==> config.mk <==
export PLATFORM = ihp-sg13g2
export DESIGN_NAME = decade_timer_ctrl
export DESIGN_NICKNAME = d
export VERILOG_FILES = /design/src/rtl/decade_timer_ctrl.sv
export SDC_FILE = /design/constraint.sdc
export NUM_CORES = 1
export LEC_CHECK = 0
export ABC_AREA = 1
export BUFFER_PORTS_ARGS = -buffer_cell sg13g2_buf_4
export CORE_ASPECT_RATIO = 1.5
export CORE_MARGIN = 20
export CORE_UTILIZATION = 40
export DETAILED_ROUTE_END_ITERATION = 8
export PLACE_DENSITY = 0.58
export SETUP_SLACK_MARGIN = 0.1
export SLEW_MARGIN = 5
export SYNTH_ARGS = -nofsm -noshare
export SYNTH_HDL_FRONTEND = slang
export SYNTH_SLANG_ARGS = --single-unit
==> constraint.sdc <==
create_clock -name clock -period 2.75 [get_ports clock]
set_clock_uncertainty 0.2 [all_clocks]
set_input_delay 0.1375 -clock clock [delete_from_list [all_inputs] [get_ports clock]]
set_output_delay 0.1375 -clock clock [all_outputs]
set_load 0.005 [all_outputs]
==> src/rtl/decade_timer_ctrl.sv <==
// decade_timer_ctrl: presettable BCD up/down decade timer with prescaler and run FSM; define AUTO_RELOAD_EN to reload the preset at terminal instead of stopping
module decade_timer_ctrl #(
  parameter int NDIG = 4,
  parameter int PRESCALE = 10
) (
  input  logic              clock,
  input  logic              reset,
  input  logic              start,
  input  logic              pause,
  input  logic              clear,
  input  logic              dir_up,
  input  logic              preset_valid,
  input  logic [4*NDIG-1:0] preset_bcd,
  output logic [4*NDIG-1:0] digits,
  output logic              running,
  output logic              done,
  output logic              tick,
  output logic              wrap
);
  localparam int W = 4 * NDIG;
  localparam int PW = PRESCALE > 1 ? $clog2(PRESCALE) : 1;
  localparam logic [PW-1:0] PLAST = PW'(PRESCALE - 1);
  localparam logic [W-1:0] NINES = {NDIG{4'h9}};
`ifdef AUTO_RELOAD_EN
  localparam bit AUTO = 1'b1;
`else
  localparam bit AUTO = 1'b0;
`endif
  typedef enum logic [1:0] {IDLE, RUN, PAUSE, DONE} state_t;
  state_t state, nxt;
  logic [PW-1:0] presc;
  logic [W-1:0] saved, stepped, term, loaded;
  logic tk, ld, hit;

  function automatic logic [W-1:0] bcd_clamp(input logic [W-1:0] v);
    logic [W-1:0] r;
    for (int i = 0; i < NDIG; i++)
      r[4*i +: 4] = v[4*i +: 4] > 4'd9 ? 4'd9 : v[4*i +: 4];
    return r;
  endfunction

  function automatic logic [W-1:0] bcd_step(input logic [W-1:0] v, input logic up);
    logic [W-1:0] r;
    logic c;
    r = v;
    c = 1'b1;
    for (int i = 0; i < NDIG; i++) begin
      if (c) begin
        r[4*i +: 4] = up ? (v[4*i +: 4] == 4'd9 ? 4'd0 : v[4*i +: 4] + 4'd1)
                         : (v[4*i +: 4] == 4'd0 ? 4'd9 : v[4*i +: 4] - 4'd1);
        c = up ? v[4*i +: 4] == 4'd9 : v[4*i +: 4] == 4'd0;
      end
    end
    return r;
  endfunction

  // command decode and next state, priority clear > preset_valid > pause > start
  always_comb begin
    ld = !clear && preset_valid && state != RUN;
    tk = state == RUN && !clear && !pause && presc == PLAST;
    stepped = bcd_step(digits, dir_up);
    term = dir_up ? NINES : '0;
    hit = digits == term || stepped == term;
    loaded = bcd_clamp(preset_bcd);
    nxt = (clear || ld) ? IDLE :
          ((state == IDLE || state == PAUSE) && start && !pause) ? RUN :
          (state == RUN && pause) ? PAUSE :
          (tk && hit && !AUTO) ? DONE : state;
  end

  // FSM state, prescaler, digit cascade and registered status flags
  always_ff @(posedge clock or negedge reset) begin
    if (!reset) begin
      state <= IDLE;
      presc <= '0;
      digits <= '0;
      saved <= '0;
      running <= 1'b0;
      done <= 1'b0;
      tick <= 1'b0;
      wrap <= 1'b0;
    end else begin
      state <= nxt;
      running <= nxt == RUN;
      done <= nxt == DONE;
      tick <= tk;
      wrap <= AUTO && tk && hit;
      presc <= (clear || ld || state == IDLE) ? '0 :
               (state == RUN && !pause) ? (presc == PLAST ? '0 : presc + 1'b1) : presc;
      digits <= clear ? '0 : ld ? loaded : !tk ? digits : !hit ? stepped : AUTO ? saved : term;
      saved <= ld ? loaded : saved;
    end
  end
endmodule

# Word level (Yosys, flattened, before mapping)
# Index checks and enable logic that the tools add are counted.
# totals
reg_bits,25
latchBits,0
mem_bits_rw,0
rom_bits,0
in_bits,23
elab_cells,90
memories,0
# op_classes
addsub,9
multipliers,0
n_div,0
magnitude_cmp,4
n_eq_ne,12
shift,0
n_mux,36
n_bitwise,0
reduce_logical,23
# op_table
operator,n
4-bit two-way mux,22
16-bit two-way mux,5
16-bit equality test,2
4-bit by 1-bit adder with 4-bit output (second input constant),5
4-bit equality test (second input constant),5
4-bit > comparator (second input constant),4
4-bit logical NOT,4
4-bit by 1-bit subtractor with 4-bit output (second input constant),4
1-bit logical AND,10
2-bit two-way mux,4
1-bit two-way mux,5
2-bit by 1-bit equality test with 1-bit output (second input constant),2
2-bit equality test (second input constant),2
1-bit logical OR,4
3-bit nonzero test,1
1-bit logical NOT,2
2-bit logical NOT,1
2-bit by 1-bit != test with 1-bit output (second input constant),1
2-bit nonzero test,1

# Depth between registers and ports, before layout
# Gate-level depths: netlist (run 1).
# depth
depth_word,13
depth_mapped,20

# Worst setup path after synthesis (run 1)
# Ideal clock, no wire load.
# synth_path
path_kind,reg2reg
startpoint,reg digits[0]
endpoint,reg done
t_arrival_ps,1492
required_time_ps,2431
setup_slack_ps,939
stages_incl_launch_ff,19
n_path_buf,2
synth_period_minus_slack_ps,1811
cell_sequence,dfrbpq_1 -> nand2_2 -> nand2_2 -> nand2_2 -> nor2_2 -> nand3_1 -> buf_4 -> nor2b_2 -> nand2_1 -> o21ai_1 -> nand2_1 -> nor2_1 -> nand3_1 -> buf_4 -> nand2_2 -> nand2_2 -> nand3_1 -> nand2_2 -> nor2_2
# synth_between
elab_chain_cells,13
elab_cells_between_ends,22
# synth_lines
item,line,text
"start, declared",14,"output logic [4*NDIG-1:0] digits,"
"start signal, assigned",90,digits <= clear ? '0 : ld ? loaded : !tk ? digits : !hit ? stepped : AUTO ? saved : term;
4-bit equality test or 4-bit logical NOT (tied branches),"49, 51, 50",
1-bit two-way mux,51,c = up ? v[4*i +: 4] == 4'd9 : v[4*i +: 4] == 4'd0;
1-bit two-way mux (2 in series),48,if (c) begin
4-bit two-way mux,48,
16-bit equality test,63,hit = digits == term || stepped == term;
1-bit logical OR *,63,
1-bit logical AND *,68,(tk && hit && !AUTO) ? DONE : state;
2-bit two-way mux *,68,
2-bit two-way mux *,67,(state == RUN && pause) ? PAUSE :
2-bit two-way mux *,66,((state == IDLE || state == PAUSE) && start && !pause) ? RUN :
2-bit two-way mux *,65,nxt = (clear || ld) ? IDLE :
2-bit equality test *,85,done <= nxt == DONE;
"end signal, assigned",79,done <= 1'b0;
"end signal, assigned",85,
"end, declared",16,"output logic done,"
# Mark *: on every way between the ends. The rest lies on a longest branch, timed or not.
# A chain may end at the register's enable or synchronous reset.

# Worst setup path after layout (run 1)
# layout_path
startpoint,reg digits[0]
endpoint,reg digits[4]
# layout_between
elab_chain_cells,11
elab_cells_between_ends,20
# layout_lines
item,line
4-bit equality test or 4-bit logical NOT (tied branches),"49, 51, 50"
1-bit two-way mux,51
1-bit two-way mux (2 in series),48
4-bit two-way mux,48
16-bit equality test,63
1-bit logical OR,63
16-bit two-way mux * (4 in series),90
# Mark *: on every way between the ends. The rest lies on a longest branch, timed or not. The select of a mux whose other input is x is not followed.

==> impl_metrics.env, run 1 <==
export IMPL_synth_top_area_cell="dfrbpq_1"
export IMPL_grt_pass1_vias=2479
export IMPL_fin_crit_ps=2245
export IMPL_gr_usage_metal2=0.1841
export IMPL_synth_cell_area_um2=4126
export IMPL_ys_types=27
export IMPL_layout_drive_gt1_share=0.1647
export IMPL_diodes=0
export IMPL_clkPwrFrac=0.154
export IMPL_grt_first_pass_wirelength_mm=14.96
export IMPL_tightest_slew_ps=328.0
export IMPL_p_sw_w=0.0002821
export IMPL_initial_core_util=0.4132
export IMPL_cts_max_level=2
export IMPL_ant_nets=0
export IMPL_cts_max_path_buffers=2
export IMPL_synthCells=367
export IMPL_hold_ws_ps=3.480
export IMPL_cp_end_kind="flip-flop"
export IMPL_routed_wl_mm=9.200
export IMPL_design_die_area_um2=20210
export IMPL_crit_slowest_cell="nand3_1"
export IMPL_maxCapViolations=0
export IMPL_post_synth_top_count_cell="nand2_1"
export IMPL_synthTopCellsByArea="dfrbpq_1 (30%), nand2_1 (15%), nor2_1 (8.6%)"
export IMPL_start_kind="flip-flop"
export IMPL_viasPerCell=5.698
export IMPL_cts_sinks=25
export IMPL_cp_max_fo=8
export IMPL_num_rows=32
export IMPL_dieWidth_um=122.9
export IMPL_vias=2456
export IMPL_drv_fanout=0
export IMPL_setup_viol=0
export IMPL_portBuffers=41
export IMPL_grt_usage=0.06509
export IMPL_seq_power_share=0.551
export IMPL_syn_area_per_cell_um2=11.24
export IMPL_place_gp_congestion=0.5273
export IMPL_antenna_found_initial=0
export IMPL_post_dp_hpwl_mm=7.564
export IMPL_cpPeakStageDelay_ps=310
export IMPL_slew_headroom=0.8692
export IMPL_drtIter0Drc=126
export IMPL_fin_util=0.4922
export IMPL_nets=453
export IMPL_coreArea_um2=9986
export IMPL_clk_pin_slew_ps=50
export IMPL_combPwrFrac=0.295
export IMPL_synth_fp_nets=390
export IMPL_grt_max_degree=9
export IMPL_crit_arrival_ps=2130
export IMPL_maxSlewViolCount=0
export IMPL_ys_ff_latch=25
export IMPL_yosysWarnings=1
export IMPL_critPathRequiredTime_ps=2640
export IMPL_synth_ff_type="dfrbpq_1"
export IMPL_cts_root_buf="buf_4"
export IMPL_post_cts_resized=0
export IMPL_synth_top_area_share=0.2969
export IMPL_hold_viol_final=0
export IMPL_swShare=0.2765
export IMPL_drt_pre_antenna_iters=4
export IMPL_area_growth_pct=19.13
export IMPL_path_buf_inv=1
export IMPL_leakage_nw=331.1
export IMPL_busiest_layer="Metal2"
export IMPL_power_w=0.001021
export IMPL_fmax_ghz=0.4455
export IMPL_crit_type="reg -> reg"
export IMPL_max_vdd_ir_drop_mv=6.772
export IMPL_wl_per_cell_um=21.35
export IMPL_setup_tns_ps=0
export IMPL_synth_cells_most_frequent="nand2_1 (88), nor2_1 (49), inv_1 (44), nand3_1 (36), a21oi_1 (31)"
export IMPL_rsz0062_at_grt="false"
export IMPL_cts_buffers=5
export IMPL_critPathTopFamily="simple AND/OR/NAND/NOR gates"
export IMPL_status="finished, final reports clean"
export IMPL_fin_crit_sh=0.8163
export IMPL_nFillCells=668
export IMPL_gr_usage_metal3=0.09052
export IMPL_die_h_um=164.4
export IMPL_hold_path_class="in -> reg"
export IMPL_nWellTaps=0
export IMPL_overflow=0
export IMPL_synth_seq_area_share=0.2969
export IMPL_ioPinCount=43
export IMPL_crit_chain="nand2_2 -> nand2_2 -> nand2_2 -> nor2_2 -> nand3_1 -> nor2b_2 -> nand2_1 -> o21ai_1 -> nand2_1 -> nor2_1 -> nand3_1 -> buf_1 -> nand3_1 -> nand3_1 -> nand2_1 -> nand2_1"
export IMPL_cts_tree="built"
export IMPL_internal_power_w=0.0007381
export IMPL_post_route_drc_count=0
export IMPL_powerDensity_nw_per_um2=207.6
export IMPL_worstSkewPairLatency_ps=200
export IMPL_grtUsagemetal4=0
per-stage QoR:
step / worst slack, ps / instances / cell area [um2]
2_1_floorplan: 939.0 / 367 / 4126
3_3_place_gp: 599.3 / 414 / 4679
3_5_place_dp: 536.1 / 414 / 4679
4_1_cts: 518.6 / 431 / 4915
5_1_grt: 264.5 / 431 / 4915
6_report: 505.1 / 431 / 4915
flip-flops by register name, summed over array words and instances, names as in the netlist:
signal and count:
digits 16, running 1, done 1, tick 1
state 2, presc 4
metal layers:
layer	vias to the layer above	routed length, um
Metal5	-	0
Metal4	0	198
Metal3	38	3683
Metal2	1095	5318
Metal1	1323	-
path summary, 6_finish.rpt:
kind	startpoint	end	slack, ps	cells past startpoint
hold / removal	preset_bcd[10]	digits[10]$_DFFE_PN0P_	3	3
max in group asynchronous	reset	digits[0]$_DFFE_PN0P_	1720	3
hold reg to reg	presc[3]$_DFFE_PN0P_	presc[3]$_DFFE_PN0P_	100	2
setup reg to reg	digits[0]$_DFFE_PN0P_	digits[4]$_DFFE_PN0P_	510	16
min in group asynchronous	reset	digits[12]$_DFFE_PN0P_	310	2
setup / recovery	digits[0]$_DFFE_PN0P_	digits[4]$_DFFE_PN0P_	510	16
what timing repair did:
item                                   CTS  global route
setup endpoints to repair                0             0
setup buffers                            0             0
hold buffers                             9             0
endpoints found under the hold margin   13             0
tightest hold or removal path: cells and delay by family:
kind	cells	cell delay [ps]
AO/OA/AOI/OAI	2	170
buffers and inverters	1	60
final cells by class:
cell class              count  area (um2)  share of cell area
multi-input cells         285        2482              0.5050
tie cells                   1       7.258            0.001477
clock inverters             3       16.33            0.003322
clock buffers               5       72.58             0.01477
inverters                  46       254.0             0.05168
flip-flops and latches     25        1225              0.2492
repair buffers             66       858.2              0.1746
cell families (layout without fill, tap and decap cells):
group / after synthesis / after routing / share of synthesized area
flops: 25 / 25 / 0.2969
simple gates: 216 / 216 / 0.4261
compound gates: 56 / 56 / 0.1297
xor+xnor: 13 / 13 / 0.04574
other cells: 1 / 1 / 0.001759
buf+inv: 56 / 120 / 0.09983
cell usage in the layout (no fill, tap or decap), types with 2 or more instances in the layout:
cell / synthesis / routed
nand2_1: 88 / 88
nor2_1: 49 / 49
inv_1: 44 / 47
buf_4: 2 / 46
nand3_1: 36 / 36
a21oi_1: 31 / 31
dfrbpq_1: 25 / 25
o21ai_1: 16 / 16
buf_1: 5 / 16
nand2_2: 13 / 13
xnor2_1: 11 / 11
dlygate4sd3_1: 0 / 9
nor3_1: 7 / 7
nor2_2: 7 / 7
nand2b_1: 6 / 6
a22oi_1: 6 / 6
nor2b_1: 5 / 5
inv_2: 2 / 2
nor2b_2: 2 / 2
xor2_1: 2 / 2
a221oi_1: 2 / 2
power groups by stage:
stage	Clock (W)	Sequential (W)	Combinational [W]
2_1_floorplan	0	0.000561	0.000197
3_3_place_gp	0	0.000569	0.000294
3_5_place_dp	0	0.000569	0.000294
4_1_cts	0.000162	0.000562	0.000304
5_1_grt	0.000177	0.000566	0.000339
6_report	0.000157	0.000562	0.000301
(Power assumes the default switching activity.)
==> inputs of run 2 (changes only) <==
- clock period: 2.75 -> 2.2 ns (I/O delays scaled with it)
==> run 2 against run 1 <==
Net effect: final cell count increased by 6.7%; combinational power increased by 39%; cell area increased by 6.4%; wire length increased by 7.9%; non-clock buffer count increased by 29; maximum frequency increased by 15%; critical endpoint is now digits[7]$_DFFE_PN0P_; largest power group unchanged.
==> impl_metrics.env, run 2 (synthesis gave the netlist of run 1 again) <==
export IMPL_top_register="digits"
export IMPL_drv_fanout=0
export IMPL_ioPinCount=43
export IMPL_slew_headroom=0.8720
export IMPL_critPathLaunch="digits[1]$_DFFE_PN0P_"
export IMPL_crit_type="reg -> reg"
export IMPL_drtIter0Drc=167
export IMPL_portBuffers=41
export IMPL_post_route_drc_count=0
export IMPL_crit_arrival_ps=1850
export IMPL_leakage_nw=317.7
export IMPL_num_rows=32
export IMPL_routed_wl_mm=9.925
export IMPL_cts_max_path_buffers=2
export IMPL_cts_buffers=5
export IMPL_fin_crit_ps=1956
export IMPL_layout_common_cells="nand2_1 (84), buf_4 (47), inv_1 (46), nor2_1 (46)"
export IMPL_hold_viol_final=0
export IMPL_critPathRequiredTime_ps=2090
export IMPL_cts_sinks=25
export IMPL_design_die_area_um2=20210
export IMPL_worstSkewPairLatency_ps=200
export IMPL_hold_path_class="in -> reg"
export IMPL_vias=2582
export IMPL_reg2reg_from="digits[1]$_DFFE_PN0P_"
export IMPL_cts_root_buf="buf_4"
export IMPL_grt_pass1_vias=2553
export IMPL_maxCapViolations=0
export IMPL_viasPerCell=5.613
export IMPL_antenna_found_initial=0
export IMPL_layout_commonest_cell="nand2_1"
export IMPL_nFillCells=654
export IMPL_setup_viol=0
export IMPL_place_gp_congestion=0.5278
export IMPL_die_h_um=164.4
export IMPL_maxSlewViolCount=0
export IMPL_grt_max_degree=9
export IMPL_hp_start="preset_bcd[4]"
export IMPL_cp_max_fo=8
export IMPL_dieWidth_um=122.9
export IMPL_tightest_slew_ps=320.9
export IMPL_grt_first_pass_wirelength_mm=15.58
export IMPL_max_vdd_ir_drop_mv=7.091
export IMPL_setup_tns_ps=0
export IMPL_largestRegisters="digits x16, presc x4, state x2"
export IMPL_clk_pin_slew_ps=50
export IMPL_cts_tree="built"
export IMPL_powerDensity_nw_per_um2=252.7
export IMPL_rsz0062_at_grt="true"
export IMPL_grt_usage=0.06843
export IMPL_largest_register_ff_count=16
export IMPL_post_dp_hpwl_mm=7.830
export IMPL_initial_core_util=0.4132
export IMPL_cts_max_level=2
export IMPL_wl_per_cell_um=21.58
export IMPL_nWellTaps=0
export IMPL_cp_end_kind="flip-flop"
export IMPL_diodes=0
export IMPL_nets=482
export IMPL_fmax_ghz=0.5113
export IMPL_ant_nets=0
export IMPL_drt_pre_antenna_iters=4
export IMPL_layout_drive_gt1_share=0.1935
export IMPL_coreArea_um2=9986
export IMPL_power_w=0.001322
export IMPL_overflow=0
export IMPL_status="finished, final reports clean"
export IMPL_area_growth_pct=26.78
export IMPL_start_kind="flip-flop"
export IMPL_fin_crit_sh=0.8890
export IMPL_hold_ws_ps=10.55
[run 2: cell types whose count changed in the layout (fill, tap and decap cells not counted), moves of 3 or more]
cell and change:
dfrbpq_1 -7, nand2_1 -4, buf_1 +20, nand2_2 +4, nor2_1 -3, dfrbpq_2 +7
dlygate4sd3_1 +6, nor2_2 +3
[run 2: worst paths after layout]
| check | end | cells after the start | slack [ps] |
|---|---|---|---|
| setup / recovery | digits[7]$_DFFE_PN0P_ | 17 | 240 |
| hold / removal | digits[4]$_DFFE_PN0P_ | 5 | 10 |
| setup reg to reg | digits[7]$_DFFE_PN0P_ | 17 | 240 |
| hold reg to reg | presc[3]$_DFFE_PN0P_ | 2 | 100 |
| max in group asynchronous | digits[1]$_DFFE_PN0P_ | 3 | 1190 |
| min in group asynchronous | digits[12]$_DFFE_PN0P_ | 2 | 270 |
[run 2: worst max-delay path: stages (launching register included)]
cell      delay [ps]
dfrbpq_1         250
nor2_2           110
nand2_2           70
nor2_2            90
nor2b_2          220
buf_1            110
nand2_1           50
nand2_1           50
nand2_1           70
nor2_2            60
nand2_1           50
nand2_1           40
nand3_1          110
buf_2            140
nand3_1           50
nand3_1          110
nand2_1           50
nand2_1           40
[run 2: final cells by class]
| cell class | count | area (um2) | area share |
|---|---|---|---|
| inverter | 46 | 255.8 | 0.04891 |
| timing repair buffer | 95 | 1134 | 0.2168 |
| tie | 1 | 7.258 | 0.001387 |
| clock buffer | 5 | 72.58 | 0.01387 |
| multi-input combinational | 285 | 2508 | 0.4794 |
| sequential | 25 | 1237 | 0.2366 |
| clock inverter | 3 | 16.33 | 0.003122 |
[run 2: report_power, final]
group	switching, W	internal, W
Clock	0.000112	0.0000885
Combinational	0.000225	0.000193
Sequential	0.0000371	0.000666
Total	0.000374	0.000948
[run 2: what timing repair did]
action,in CTS,in global routing
resized for setup,0,16
endpoints found under the hold margin,17,1
setup buffers,2,15
pin swaps,1,6
setup endpoints to repair,8,12
hold buffers,14,1
[run 2: metrics by stage]
stage | utilization | cell area, um2 | worst slack [ps] | instances
final | 0.5238 | 5231 | 244.2 | 460
after global routing | 0.5238 | 5231 | 79.91 | 460
after CTS | 0.5069 | 5062 | 122.9 | 444
after detailed placement | 0.4729 | 4723 | 60.68 | 420
after global placement | 0.4729 | 4723 | 82.55 | 420
after floorplan | - | 4126 | 389.0 | 367
[run 2: metal layers]
layer / vias to the layer above / wire length [um] / track usage
Metal4: 0 / 312 / 0
Metal1: 1377 / - / -
Metal2: 1132 / 5765 / 0.1942
Metal5: - / 0 / 0
Metal3: 73 / 3848 / 0.09466
==> inputs of run 3 (changes only) <==
- ABC_CLOCK_PERIOD_IN_PS: not set -> 2200
- CORE_MARGIN: 20 -> 30
==> run 3 against run 2 <==
Net effect: sequential cell count unchanged; sequential power hardly changed; sequential share of layout area fell by 0.096 points; largest power group unchanged.
==> impl_metrics.env, run 3 (synthesis gave the netlist of run 1 again) <==
export IMPL_grt_usage=0.05237
export IMPL_viasPerCell=5.542
export IMPL_post_route_drc_count=0
export IMPL_wl_metal2_mm=6.227
export IMPL_ioPinCount=43
export IMPL_slew_headroom=0.8810
export IMPL_pre_cts_ws_ps=44.59
export IMPL_dr_wl_metal3_mm=3.797
export IMPL_setup_tns_ps=0
export IMPL_routed_wl_metal4_um=201
export IMPL_maxSlewViolCount=0
export IMPL_grt_pass1_vias=2449
export IMPL_area_growth_pct=27.48
export IMPL_layout_commonest_cell="nand2_1"
export IMPL_top_register="digits"
export IMPL_cts_max_level=2
export IMPL_initial_core_util=0.4132
export IMPL_grt_max_degree=9
export IMPL_cts_buffers=5
export IMPL_num_rows=32
export IMPL_setup_viol=0
export IMPL_largest_register_ff_count=16
export IMPL_leakage_nw=315.0
export IMPL_crit_type="reg -> reg"
export IMPL_cts_sinks=25
export IMPL_cp_max_fo=6
export IMPL_ant_nets=0
export IMPL_maxCapViolations=0
export IMPL_post_dp_cell_area_um2=4743
export IMPL_max_vdd_ir_drop_mv=3.596
export IMPL_nWellTaps=0
export IMPL_clkPwrFrac=0.151
export IMPL_powerDensity_nw_per_um2=252.0
export IMPL_clk_pin_slew_ps=50
export IMPL_design_die_area_um2=26350
export IMPL_diodes=0
export IMPL_fin_crit_sh=0.9133
export IMPL_coreArea_um2=9986
export IMPL_place_gp_congestion=0.5095
export IMPL_portBuffers=41
export IMPL_dieWidth_um=142.9
export IMPL_start_kind="flip-flop"
export IMPL_cts_max_path_buffers=2
export IMPL_final_setup_worst_slack_ps=190.8
export IMPL_highest_layer="Metal4"
export IMPL_routed_wl_mm=10.23
export IMPL_drv_fanout=0
export IMPL_post_dp_hpwl_mm=8.227
export IMPL_nets=487
export IMPL_tightest_slew_ps=298.3
export IMPL_wl_per_cell_um=21.99
export IMPL_cp_end_kind="flip-flop"
export IMPL_rsz0062_at_grt="true"
export IMPL_layout_common_cells="nand2_1 (85), buf_4 (48), inv_1 (47)"
export IMPL_drt_pre_antenna_iters=4
export IMPL_vias=2577
export IMPL_critPathRequiredTime_ps=2080
export IMPL_grt_first_pass_wirelength_mm=15.67
export IMPL_swShare=0.2820
export IMPL_overflow=0
export IMPL_layout_drive_gt1_share=0.1978
export IMPL_internal_power_w=0.0009515
export IMPL_fmax_ghz=0.4977
export IMPL_worstSkewPairLatency_ps=200
export IMPL_fin_util=0.5267
export IMPL_hold_path_class="in -> reg"
export IMPL_status="finished, final reports clean"
export IMPL_crit_arrival_ps=1890
export IMPL_seq_power_share=0.529
export IMPL_cts_tree="built"
export IMPL_p_sw_w=0.0003738
export IMPL_drtIter0Drc=142
export IMPL_combPwrFrac=0.320
export IMPL_final_cell_area_um2=5260
export IMPL_hold_viol_final=0
export IMPL_largestRegisters="digits x16, presc x4, state x2"
export IMPL_cts_root_buf="buf_4"
export IMPL_fin_crit_ps=2009
export IMPL_antenna_found_initial=0
export IMPL_die_h_um=184.4
## run 3: critical path, stage by stage, from the launching register on
cell,delay (ps)
dfrbpq_2,210
nor2_2,90
nand3_1,140
nand2_2,70
nand2_2,50
nor2b_2,140
buf_2,130
nand2_1,50
nand2_1,50
nand2_1,60
nor2_2,50
nand2_1,50
nand2_1,30
nand3_1,150
buf_2,150
nand3_1,40
nand3_1,120
nand2_1,60
nand2_1,40
## run 3: timing repair
item / 4_1_cts / 5_1_grt
pin swaps: 0 / 10
hold buffers: 13 / 0
endpoints found under the hold margin: 16 / 0
setup buffers: 2 / 21
endpoints found under the setup margin: 8 / 12
resized for setup: 0 / 15
## run 3: power groups by stage
stage	clock network, W	logic (W)	registers [W]
2_1_floorplan	0	0.000246	0.000701
3_3_place_gp	0	0.000386	0.000707
3_5_place_dp	0	0.000384	0.000708
4_1_cts	0.000205	0.000404	0.000698
5_1_grt	0.000221	0.000475	0.000705
6_report	0.000200	0.000425	0.000701
## run 3: routing by layer
| metal | up-vias | GRT usage |
|---|---|---|
| Metal5 | - | 0 |
| Metal2 | 1153 | 0.1447 |
| Metal1 | 1384 | - |
| Metal4 | 0 | 0 |
| Metal3 | 40 | 0.07233 |
## run 3: metrics by stage
| step | instances | hold WS, ps | total power, W |
|---|---|---|---|
| after floorplan | 367 | -9.038 | 0.0009470 |
| after global placement | 421 | 88.38 | 0.001093 |
| after detailed placement | 421 | 92.45 | 0.001092 |
| after CTS | 444 | 0.04644 | 0.001308 |
| after global routing | 465 | 6.510 | 0.001400 |
| final | 465 | 5.523 | 0.001326 |
## run 3: path summary, 6_finish.rpt
check	startpoint	slack, ps	to	cells after the start
min reg2reg	presc[3]$_DFFE_PN0P_	100	presc[3]$_DFFE_PN0P_	2
min	pause	6	presc[0]$_DFFE_PN0P_	4
max reg2reg	digits[4]$_DFFE_PN0P_	190	digits[7]$_DFFE_PN0P_	18
max	digits[4]$_DFFE_PN0P_	190	digits[7]$_DFFE_PN0P_	18
min in group asynchronous	reset	260	digits[12]$_DFFE_PN0P_	2
max in group asynchronous	reset	1200	digits[15]$_DFFE_PN0P_	3
## run 3: cell type report
| type | count | area (um2) |
|---|---|---|
| Inverter | 46 | 254.0 |
| Timing Repair Buffer | 100 | 1163 |
| Clock inverter | 3 | 16.33 |
| Clock buffer | 5 | 72.58 |
| Fill cell | 642 | 4727 |
| Sequential cell | 25 | 1239 |
| Tie cell | 1 | 7.258 |
| Multi-Input combinational cell | 285 | 2508 |
